### src/rtl/contador_objetos_pkg.sv
`default_nettype none
// ============================================================================
//  Module   : contador_objetos_pkg
//  Purpose  : Shared constants and types for the IR object counter: FSM state
//             encoding, count limit, BCD digit geometry and a cycle helper.
//  Revision : 1.0 - initial release
// ============================================================================
package contador_objetos_pkg;

    // Largest value the object counter can display
    localparam int MAX_COUNT   = 999;
    localparam int COUNT_W     = 10;
    localparam int BCD_DIGIT_W = 4;
    localparam int BCD_DIGITS  = 3;
    localparam int BCD_W       = BCD_DIGITS * BCD_DIGIT_W;

    typedef enum logic [2:0] {
        ST_IDLE     = 3'd0,
        ST_QUAL_IN  = 3'd1,
        ST_PRESENT  = 3'd2,
        ST_QUAL_OUT = 3'd3,
        ST_GAP      = 3'd4,
        ST_FAULT    = 3'd5
    } state_e;

    // Converts a millisecond interval to clock cycles, never less than one
    function automatic int cycles_at_least_one(input int freq_hz, input int ms);
        int c;
        c = freq_hz / 1000 * ms;
        return (c < 1) ? 1 : c;
    endfunction

endpackage
`default_nettype wire

### src/rtl/contador_bcd.sv
`default_nettype none
// ============================================================================
//  Module   : contador_bcd
//  Purpose  : Saturating object counter kept simultaneously in binary and in
//             three BCD digits, so the decimal view never lags the binary one.
//  Revision : 1.0 - initial release
// ============================================================================
module contador_bcd
    import contador_objetos_pkg::*;
(
    input  logic               clk,
    input  logic               rst_n,
    input  logic               inc_i,
    input  logic               clr_i,
    output logic [COUNT_W-1:0] count_o,
    output logic [BCD_W-1:0]   bcd_o,
    output logic               overflow_o
);

    localparam logic [COUNT_W-1:0]     MAX_Q     = COUNT_W'(MAX_COUNT);
    localparam logic [COUNT_W-1:0]     COUNT_ONE = COUNT_W'(1);
    localparam logic [BCD_DIGIT_W-1:0] DIGIT_NINE = BCD_DIGIT_W'(9);
    localparam logic [BCD_DIGIT_W-1:0] DIGIT_ONE  = BCD_DIGIT_W'(1);

    logic [COUNT_W-1:0]                       count_q, count_d;
    logic [BCD_DIGITS-1:0][BCD_DIGIT_W-1:0]   bcd_q, bcd_d;
    logic                                     ovf_q, ovf_d;
    logic                                     carry;

    // Next value: clear wins over increment; increment at the limit only flags overflow
    always_comb begin
        count_d = count_q;
        bcd_d   = bcd_q;
        ovf_d   = ovf_q;
        carry   = 1'b0;
        if (clr_i) begin
            count_d = '0;
            bcd_d   = '0;
            ovf_d   = 1'b0;
        end else if (inc_i) begin
            if (count_q == MAX_Q) begin
                ovf_d = 1'b1;
            end else begin
                count_d = count_q + COUNT_ONE;
                carry   = 1'b1;
                for (int i = 0; i < BCD_DIGITS; i++) begin
                    if (carry) begin
                        if (bcd_q[i] == DIGIT_NINE) begin
                            bcd_d[i] = '0;
                        end else begin
                            bcd_d[i] = bcd_q[i] + DIGIT_ONE;
                            carry    = 1'b0;
                        end
                    end
                end
            end
        end
    end

    // Binary, BCD and overflow registers update together on the same edge
    always_ff @(posedge clk or negedge rst_n) begin
        if (!rst_n) begin
            count_q <= '0;
            bcd_q   <= '0;
            ovf_q   <= 1'b0;
        end else begin
            count_q <= count_d;
            bcd_q   <= bcd_d;
            ovf_q   <= ovf_d;
        end
    end

    assign count_o    = count_q;
    assign bcd_o      = bcd_q;
    assign overflow_o = ovf_q;

endmodule
`default_nettype wire

### src/rtl/contador_objetos.sv
`default_nettype none
// ============================================================================
//  Module   : contador_objetos
//  Purpose  : Counts objects passing an infrared barrier. Debounces entry and
//             exit, enforces a dead time after each exit, and flags a fault
//             when the beam stays blocked too long.
//  Revision : 1.0 - initial release
// ============================================================================
module contador_objetos
    import contador_objetos_pkg::*;
#(
    parameter int CLOCK_FREQ    = 50_000_000,
    parameter int DEBOUNCE_MS   = 10,
    parameter int GAP_MS        = 50,
    parameter int STUCK_MS      = 2000,
    parameter int IR_ACTIVE_LOW = 1
)
(
    input  logic               clk,
    input  logic               rst_n,
    input  logic               ir_i,
    input  logic               en_i,
    input  logic               clr_i,
    output logic [COUNT_W-1:0] count_o,
    output logic [BCD_W-1:0]   bcd_o,
    output logic               event_o,
    output logic               presence_o,
    output logic               fault_o,
    output logic               overflow_o
);

    localparam int DEB_CYC   = cycles_at_least_one(CLOCK_FREQ, DEBOUNCE_MS);
    localparam int GAP_CYC   = cycles_at_least_one(CLOCK_FREQ, GAP_MS);
    localparam int STUCK_CYC = cycles_at_least_one(CLOCK_FREQ, STUCK_MS);

    // One qualification timer serves debounce, gap and fault recovery
    localparam int QT_MAX = (DEB_CYC > GAP_CYC) ? DEB_CYC : GAP_CYC;
    localparam int QT_W   = $clog2(QT_MAX + 1);
    localparam int SK_W   = $clog2(STUCK_CYC + 1);

    localparam logic [QT_W-1:0] QT_ONE     = QT_W'(1);
    localparam logic [QT_W-1:0] DEB_LAST   = QT_W'(DEB_CYC - 1);
    localparam logic [QT_W-1:0] GAP_LAST   = QT_W'(GAP_CYC - 1);
    localparam logic [SK_W-1:0] SK_ONE     = SK_W'(1);
    localparam logic [SK_W-1:0] STUCK_LAST = SK_W'(STUCK_CYC - 1);

    // Sensor level seen while the beam is clear
    localparam logic INACTIVE = (IR_ACTIVE_LOW != 0) ? 1'b1 : 1'b0;

    logic [1:0]      sync_q;
    logic            obj_s;
    state_e          state_q;
    logic [QT_W-1:0] qtim_q;
    logic [SK_W-1:0] stuck_q;
    logic            event_q;
    logic            presence_q;
    logic            fault_q;
    logic            entry;

    // Two-flop synchroniser for the asynchronous sensor line
    always_ff @(posedge clk or negedge rst_n) begin
        if (!rst_n) begin
            sync_q <= {2{INACTIVE}};
        end else begin
            sync_q <= {sync_q[0], ir_i};
        end
    end

    assign obj_s = sync_q[1] ^ INACTIVE;

    // Entry qualifies on the last debounce cycle; shared by FSM and counter
    assign entry = (state_q == ST_QUAL_IN) && obj_s && (qtim_q == DEB_LAST);

    // Object FSM with its timers and registered status outputs
    always_ff @(posedge clk or negedge rst_n) begin
        if (!rst_n) begin
            state_q    <= ST_IDLE;
            qtim_q     <= '0;
            stuck_q    <= '0;
            event_q    <= 1'b0;
            presence_q <= 1'b0;
            fault_q    <= 1'b0;
        end else begin
            event_q <= entry;
            case (state_q)
                ST_IDLE: begin
                    if (obj_s) begin
                        state_q <= ST_QUAL_IN;
                        qtim_q  <= '0;
                    end
                end
                ST_QUAL_IN: begin
                    if (!obj_s) begin
                        state_q <= ST_IDLE;
                        qtim_q  <= '0;
                    end else if (entry) begin
                        state_q    <= ST_PRESENT;
                        qtim_q     <= '0;
                        stuck_q    <= '0;
                        presence_q <= 1'b1;
                    end else begin
                        qtim_q <= qtim_q + QT_ONE;
                    end
                end
                ST_PRESENT: begin
                    if (stuck_q == STUCK_LAST) begin
                        state_q    <= ST_FAULT;
                        qtim_q     <= '0;
                        presence_q <= 1'b0;
                        fault_q    <= 1'b1;
                    end else begin
                        stuck_q <= stuck_q + SK_ONE;
                        if (!obj_s) begin
                            state_q <= ST_QUAL_OUT;
                            qtim_q  <= '0;
                        end
                    end
                end
                ST_QUAL_OUT: begin
                    // Stuck time keeps running across a brief exit attempt
                    if (stuck_q == STUCK_LAST) begin
                        state_q    <= ST_FAULT;
                        qtim_q     <= '0;
                        presence_q <= 1'b0;
                        fault_q    <= 1'b1;
                    end else begin
                        stuck_q <= stuck_q + SK_ONE;
                        if (obj_s) begin
                            state_q <= ST_PRESENT;
                            qtim_q  <= '0;
                        end else if (qtim_q == DEB_LAST) begin
                            state_q    <= ST_GAP;
                            qtim_q     <= '0;
                            presence_q <= 1'b0;
                        end else begin
                            qtim_q <= qtim_q + QT_ONE;
                        end
                    end
                end
                ST_GAP: begin
                    if (qtim_q == GAP_LAST) begin
                        state_q <= ST_IDLE;
                        qtim_q  <= '0;
                    end else begin
                        qtim_q <= qtim_q + QT_ONE;
                    end
                end
                ST_FAULT: begin
                    if (obj_s) begin
                        qtim_q <= '0;
                    end else if (qtim_q == DEB_LAST) begin
                        state_q <= ST_IDLE;
                        qtim_q  <= '0;
                        fault_q <= 1'b0;
                    end else begin
                        qtim_q <= qtim_q + QT_ONE;
                    end
                end
                default: begin
                    state_q    <= ST_IDLE;
                    qtim_q     <= '0;
                    stuck_q    <= '0;
                    presence_q <= 1'b0;
                    fault_q    <= 1'b0;
                end
            endcase
        end
    end

    contador_bcd u_contador_bcd (
        .clk        (clk),
        .rst_n      (rst_n),
        .inc_i      (entry & en_i),
        .clr_i      (clr_i),
        .count_o    (count_o),
        .bcd_o      (bcd_o),
        .overflow_o (overflow_o)
    );

    assign event_o    = event_q;
    assign presence_o = presence_q;
    assign fault_o    = fault_q;

endmodule
`default_nettype wire
### config.mk
export PLATFORM = ihp-sg13g2
export DESIGN_NAME = contador_objetos
export DESIGN_NICKNAME = d
export VERILOG_FILES = /design/src/rtl/contador_objetos_pkg.sv /design/src/rtl/contador_bcd.sv /design/src/rtl/contador_objetos.sv
export SDC_FILE = /design/constraint.sdc
export NUM_CORES = 1
export LEC_CHECK = 0
export BUFFER_PORTS_ARGS = -buffer_cell sg13g2_buf_2
export CAP_MARGIN = 0
export CELL_PAD_IN_SITES_DETAIL_PLACEMENT = 0
export CELL_PAD_IN_SITES_GLOBAL_PLACEMENT = 1
export CORE_MARGIN = 24
export CORE_UTILIZATION = 50
export CTS_BUF_LIST = sg13g2_buf_8
export DETAILED_ROUTE_END_ITERATION = 6
export PLACE_DENSITY_LB_ADDON = 0.1
export SYNTH_ARGS = -nofsm -noshare
export SYNTH_HDL_FRONTEND = slang
export SYNTH_HIERARCHICAL = 1
export SYNTH_SLANG_ARGS = --single-unit
### constraint.sdc
create_clock -name clk -period 2.2 [get_ports clk]
set_clock_uncertainty 0.05 [all_clocks]
set_input_delay 0.22 -clock clk [delete_from_list [all_inputs] [get_ports clk]]
set_output_delay 0.22 -clock clk [all_outputs]
set_load 0.005 [all_outputs]
==> results of run 1 <==
-- critical path, cell delays in order, from the launching register on --
cell and delay, ps:
dfrbpq_1 210, nand3_1 180, nor2_1 150, and4_1 220, and2_1 130, and2_2 160, nand3_1 110, nor3_2 200
nand3_1 170, mux2_1 170, nor2b_1 100
-- per-stage QoR --
stage	hold WS (ps)	setup WS, ps
after floorplan	134	479
after global placement	137	266
after detailed placement	142	194
after CTS	50.1	175
after global routing	34.1	7.51
final	58.6	204
-- timing repair --
action | in CTS | in global routing
endpoints found under the setup margin | 0 | 2
gates resized for setup | 0 | 1
setup buffers | 0 | 3
endpoints found under the hold margin | 0 | 0
-- power groups by stage --
stage	clock [mW]	combinational, mW	sequential (mW)
final	0.937	0.368	2.05
after global routing	1.01	0.415	2.06
after CTS	0.962	0.367	2.05
after detailed placement	0	0.365	2.07
after global placement	0	0.361	2.07
after floorplan	0	0.285	2.06
-- registers in the layout (all words and copies together) (netlist names) --
register                   cells
event_o                        1
fault_o                        1
presence_o                     1
qtim_q                        22
state_q                        3
stuck_q                       27
sync_q                         2
u_contador_bcd/bcd_o          12
u_contador_bcd/count_o        10
u_contador_bcd/overflow_o      1
-- metal layers --
metal   vias to the layer above  wire length, um
Metal5                        -                4
Metal4                        4              274
Metal3                       72             6920
Metal2                     1963             8610
Metal1                     2179                -
-- synth_stat cells (7+ instances only) --
cell type   n  area, um^2
nor2b_1    12         109
xnor2_1     7         102
buf_1      12        87.1
nand4_1    30         327
mux2_1     12         218
a21o_1      9         114
nand2_1    29         210
or3_1      25         318
nor3_1     16         145
and4_1      8         116
xor2_1     10         145
dfrbpq_1   80        3920
a21oi_1    46         417
and3_1     10         127
buf_2      19         172
nand3_1    30         272
nor2_1     61         443
inv_1      30         163
and2_1     16         145
o21ai_1    52         472
nor4_1      7        76.2
-- worst max path at each step --
stage | end | cells after the start | startpoint | slack (ps)
2_1_floorplan | u_contador_bcd/count_o[8] | 12 | qtim_q[7] | 480
3_3_place_gp | u_contador_bcd/bcd_o[9] | 10 | qtim_q[11] | 270
3_5_place_dp | u_contador_bcd/bcd_o[9] | 10 | qtim_q[2] | 190
4_1_cts | u_contador_bcd/bcd_o[9] | 10 | qtim_q[2] | 170
5_1_grt | u_contador_bcd/bcd_o[9] | 10 | qtim_q[2] | 8
6_report | u_contador_bcd/bcd_o[9] | 10 | qtim_q[2] | 200
-- layout make-up --
class                   count  area (um^2)  area share [%]
multi-input cells         418         4230            45.3
flip-flops and latches     80         3920            42.0
repair buffers             77          622            6.66
clock buffers              17          401            4.29
inverters                  30          163            1.75
-- kinds of logic after synthesis --
group | share of synthesized area, %
XOR/XNOR | 2.81
multiplexers | 2.48
AO/OA/AOI/OAI | 13.3
AND/OR/NAND/NOR | 29.7
buffers and inverters | 7.09
flip-flops | 44.7
==> results.sh, run 1 <==
export IMPL_area_growth_pct=6.45
export IMPL_wirelength_um=15800
export IMPL_rsz0062_at_grt="no"
export IMPL_io_buffers=30
export IMPL_ys_seq_area_share_pct=44.7
export IMPL_setup_viol=0
export IMPL_via_per_inst=6.78
export IMPL_fin_area_um2=9340
export IMPL_cts_htree_levels=4
export IMPL_dr_total_vias=4218
export IMPL_cp_start_kind="flip-flop"
export IMPL_reg2reg_slack_ps=200
export IMPL_nFillCells=972
export IMPL_nWellTaps=0
export IMPL_pwr_share_seq_pct=61.1
export IMPL_clock_latency_ps=230
export IMPL_hold_path_class="input pin to flip-flop"
export IMPL_dieArea_um2=32600
export IMPL_cts_sinks=80
export IMPL_drv_slew=0
export IMPL_root_buffer="buf_8"
export IMPL_dp_hpwl_um=12100
export IMPL_layout_common_cells="80 x dfrbpq_1, 61 x nor2_1, 52 x o21ai_1"
export IMPL_antenna_found_initial=0
export IMPL_crit_arrival_ps=2040
export IMPL_fmax_ghz=0.501
export IMPL_synthCells=569
export IMPL_initial_core_util_pct=51.7
export IMPL_drv_cap=0
export IMPL_drive_above_1_share_pct=9.81
export IMPL_std_cell_rows=34
export IMPL_final_antenna_net_count=0
export IMPL_crit_fanout=8
export IMPL_die_x_um=180
export IMPL_period_share_pct=90.7
export IMPL_grt_busiest_layer="Metal2"
export IMPL_insertedDiodeCount=0
export IMPL_yosys_most_used_dff="dfrbpq_1"
export IMPL_grt_total_usage_pct=6.66
export IMPL_p_sw_share_pct=19.4
export IMPL_gr_total_overflow=0
export IMPL_pwr_density_cell_nw_per_um2=360
export IMPL_grt_pass1_vias=4279
export IMPL_r2r_end="u_contador_bcd/bcd_o[9]"
export IMPL_io_pins=31
export IMPL_postCtsHoldBufs=0
export IMPL_fin_util_pct=55.1
export IMPL_synth_distinct_cells=34
export IMPL_stdcell_count=622
export IMPL_endpoint_kind="flip-flop"
export IMPL_hold_path_startpoint="ir_i"
export IMPL_die_h_um=180
export IMPL_ir_drop_uv=5040
export IMPL_cts_tree="built"
export IMPL_grt_util_metal3_pct=10.6
export IMPL_first_pass_iters=4
export IMPL_drt_iter0_drc=254
export IMPL_period_needed_ps=2000
export IMPL_final_hold_viol_count=0
export IMPL_coreArea_um2=17000
export IMPL_syn_area_per_cell_um2=15.4
export IMPL_whs_endpoint="sync_q[0]"
export IMPL_grt_max_degree=17
export IMPL_power_internal_mw=2.70
export IMPL_critPathKind="flip-flop to flip-flop"
export IMPL_nets=629
export IMPL_reg2reg_from="qtim_q[2]"
export IMPL_r2r_cells=10
export IMPL_max_slew_margin_pct=82.9
export IMPL_clk_transition_reported_paths_ps=30
export IMPL_route_detailed_drc=0
export IMPL_use_metal2_pct=16.7
export IMPL_p_total_mw=3.36
export IMPL_ys_warn_count=4
export IMPL_switchingPower_mw=0.653
export IMPL_worstPathRequired_ps=2250
export IMPL_p_clk_share_pct=27.9
export IMPL_worstHoldPathCells=2
export IMPL_p_leak_nw=512
export IMPL_drv_fanout=1
export IMPL_status="finished, violations left"
export IMPL_power_frac_comb_pct=10.9
export IMPL_synth_fp_nets=574
export IMPL_grt_pass1_wl_um=26100
export IMPL_tightest_slew_ps=429
export IMPL_place_gp_congestion=0.472
export IMPL_tns_ps=0
export IMPL_synthesis_area_um2=8770
export IMPL_numPlacedInstances=602
export IMPL_mostFrequentLayoutCell="dfrbpq_1"
export IMPL_ys_ff_latch=80
export IMPL_cts_inserted_buffers=17
export IMPL_violations="fanout limit"
export IMPL_wl_per_cell_um=25.4
export IMPL_metal4_usage_pct=0
export IMPL_postPlaceCellArea_um2=8920
export IMPL_cts_buffer_depth=2
(Power assumes the default switching activity.)
==> run 2: changes to the inputs <==
--- a/config.mk
+++ b/config.mk
@@ -9,6 +9,7 @@
 export CAP_MARGIN = 0
 export CELL_PAD_IN_SITES_DETAIL_PLACEMENT = 0
 export CELL_PAD_IN_SITES_GLOBAL_PLACEMENT = 1
+export CORE_ASPECT_RATIO = 1.25
 export CORE_MARGIN = 24
 export CORE_UTILIZATION = 50
 export CTS_BUF_LIST = sg13g2_buf_8
==> run 2 against run 1 <==
  * The flow still finishes with violations (fanout limit)
  * Maximum frequency increased by 0.90%
  * Highest routed layer unchanged
  * Core utilization decreased by 0.20 points
  * Global-route usage increased by 0.23 points
  * Setup slack improved by 18 ps
  * First-iteration DRC count increased by 28%
  * Sequential power about the same
  * Non-clock buffer count decreased by 4
  * Combinational power increased by 3%
==> results.sh, run 2 (synthesis results as in run 1) <==
export IMPL_crit_family="simple AND/OR/NAND/NOR gates"
export IMPL_cp_start_kind="flip-flop"
export IMPL_post_cts_setup_buffer_count=0
export IMPL_p_leak_nw=518
export IMPL_fin_area_um2=9300
export IMPL_hold_path_startpoint="ir_i"
export IMPL_route_detailed_drc=0
export IMPL_final_hold_viol_count=0
export IMPL_grt_pass1_vias=4117
export IMPL_initial_core_util_pct=51.7
export IMPL_first_pass_iters=4
export IMPL_place_gp_congestion=0.522
export IMPL_layout_common_cells="80 x dfrbpq_1, 61 x nor2_1, 52 x o21ai_1"
export IMPL_power_frac_comb_pct=11.3
export IMPL_drv_slew=0
export IMPL_fmax_ghz=0.505
export IMPL_coreArea_um2=17000
export IMPL_die_x_um=166
export IMPL_setup_viol=0
export IMPL_std_cell_rows=38
export IMPL_wirelength_um=16300
export IMPL_grt_total_usage_pct=6.89
export IMPL_finalWorstSetupSlack_ps=222
export IMPL_violations="fanout limit"
export IMPL_tns_ps=0
export IMPL_via_per_inst=6.86
export IMPL_antenna_found_initial=0
export IMPL_pwr_density_cell_nw_per_um2=362
export IMPL_path_cells="or3_1, nor3_1, and4_1, and2_1, and2_1, nand3_1, nor3_2, nand3_1, mux2_1, nor2b_1"
export IMPL_worstPathRequired_ps=2260
export IMPL_drive_above_1_share_pct=9.22
export IMPL_io_pins=31
export IMPL_cts_tree="built"
export IMPL_p_sw_share_pct=19.5
export IMPL_post_place_ws_ps=243
export IMPL_p_clk_share_pct=27.7
export IMPL_io_buffers=30
export IMPL_nFillCells=953
export IMPL_fin_util_pct=54.9
export IMPL_multi_input_area_um2=4230
export IMPL_area_growth_pct=6.04
export IMPL_cpMaxStageDelayCell="and4_1"
export IMPL_cts_resized=0
export IMPL_dr_wl_metal3_um=6500
export IMPL_period_share_pct=89.9
export IMPL_gr_total_overflow=0
export IMPL_grt_pass1_wl_um=26300
export IMPL_dp_hpwl_um=12700
export IMPL_crit_path_start="qtim_q[11]"
export IMPL_max_slew_margin_pct=82.6
export IMPL_crit_fanout=6
export IMPL_postCtsHoldBufs=0
export IMPL_regMostFlops="stuck_q"
export IMPL_nWellTaps=0
export IMPL_clock_latency_ps=230
export IMPL_root_buffer="buf_8"
export IMPL_tightest_slew_ps=435
export IMPL_status="finished, violations left"
export IMPL_critPathKind="flip-flop to flip-flop"
export IMPL_drv_cap=0
export IMPL_power_internal_mw=2.71
export IMPL_wl_per_cell_um=26.4
export IMPL_drt_metal2_wl_um=9030
export IMPL_switchingPower_mw=0.658
export IMPL_dr_total_vias=4241
export IMPL_period_needed_ps=1980
export IMPL_dr_wl_metal4_um=761
export IMPL_endpoint_kind="flip-flop"
export IMPL_hold_worst_slack_ps=48.7
export IMPL_grt_max_degree=17
export IMPL_cp_slowest_stage_delay_ps=240
export IMPL_postPlaceCellArea_um2=8900
export IMPL_drt_iter0_drc=324
export IMPL_ir_drop_uv=11300
export IMPL_die_h_um=196
export IMPL_hold_path_class="input pin to flip-flop"
export IMPL_reg2reg_from="qtim_q[11]"
export IMPL_cts_inserted_buffers=17
export IMPL_insertedDiodeCount=0
export IMPL_crit_arrival_ps=2030
export IMPL_nets=625
export IMPL_pwr_share_seq_pct=61.0
export IMPL_mostFrequentLayoutCell="dfrbpq_1"
export IMPL_largest_reg_flops=27
export IMPL_critPathBufInv=0
export IMPL_final_antenna_net_count=0
export IMPL_seqCellArea_um2=3920
export IMPL_drv_fanout=1
export IMPL_rsz0062_at_grt="no"
export IMPL_cts_buffer_depth=2
export IMPL_cts_htree_levels=4
export IMPL_cts_sinks=80
export IMPL_dieArea_um2=32600
export IMPL_clk_transition_reported_paths_ps=30
run 2: power groups by stage:
stage                     combinational (mW)  sequential (mW)  clock (mW)
after floorplan                        0.285             2.06           0
after global placement                 0.379             2.07           0
after detailed placement               0.380             2.07           0
after CTS                              0.382             2.05       0.963
after global routing                   0.428             2.06        1.01
final                                  0.380             2.05       0.934
run 2: through the flow:
stage / power [mW] / instances
finish: 3.37 / 618
global route: 3.50 / 618
CTS: 3.40 / 618
detailed placement: 2.45 / 601
global placement: 2.45 / 601
floorplan: 2.34 / 569
run 2: layer usage:
metal / track usage [%] / share of wire, % / up-vias
Metal5: 0 / 0.012 / -
Metal4: 0.286 / 4.7 / 2
Metal3: 9.55 / 40 / 103
Metal2: 18.8 / 55 / 1969
Metal1: - / - / 2167
run 2: worst paths after layout:
path | to | slack, ps | depth (start not counted)
min in group asynchronous | qtim_q[3] | 160 | 1
max in group asynchronous | stuck_q[7] | 1310 | 4
worst max register to register | u_contador_bcd/bcd_o[9] | 220 | 10
worst min register to register | sync_q[1] | 150 | 0
worst max-delay path | u_contador_bcd/bcd_o[9] | 220 | 10
worst min-delay path | sync_q[0] | 50 | 2
run 2: final cells by class:
type / count / share of cell area (%)
clock buffers: 17 / 4.31
inverters: 30 / 1.76
multi-input cells: 418 / 45.5
flip-flops and latches: 80 / 42.1
repair buffers: 73 / 6.32
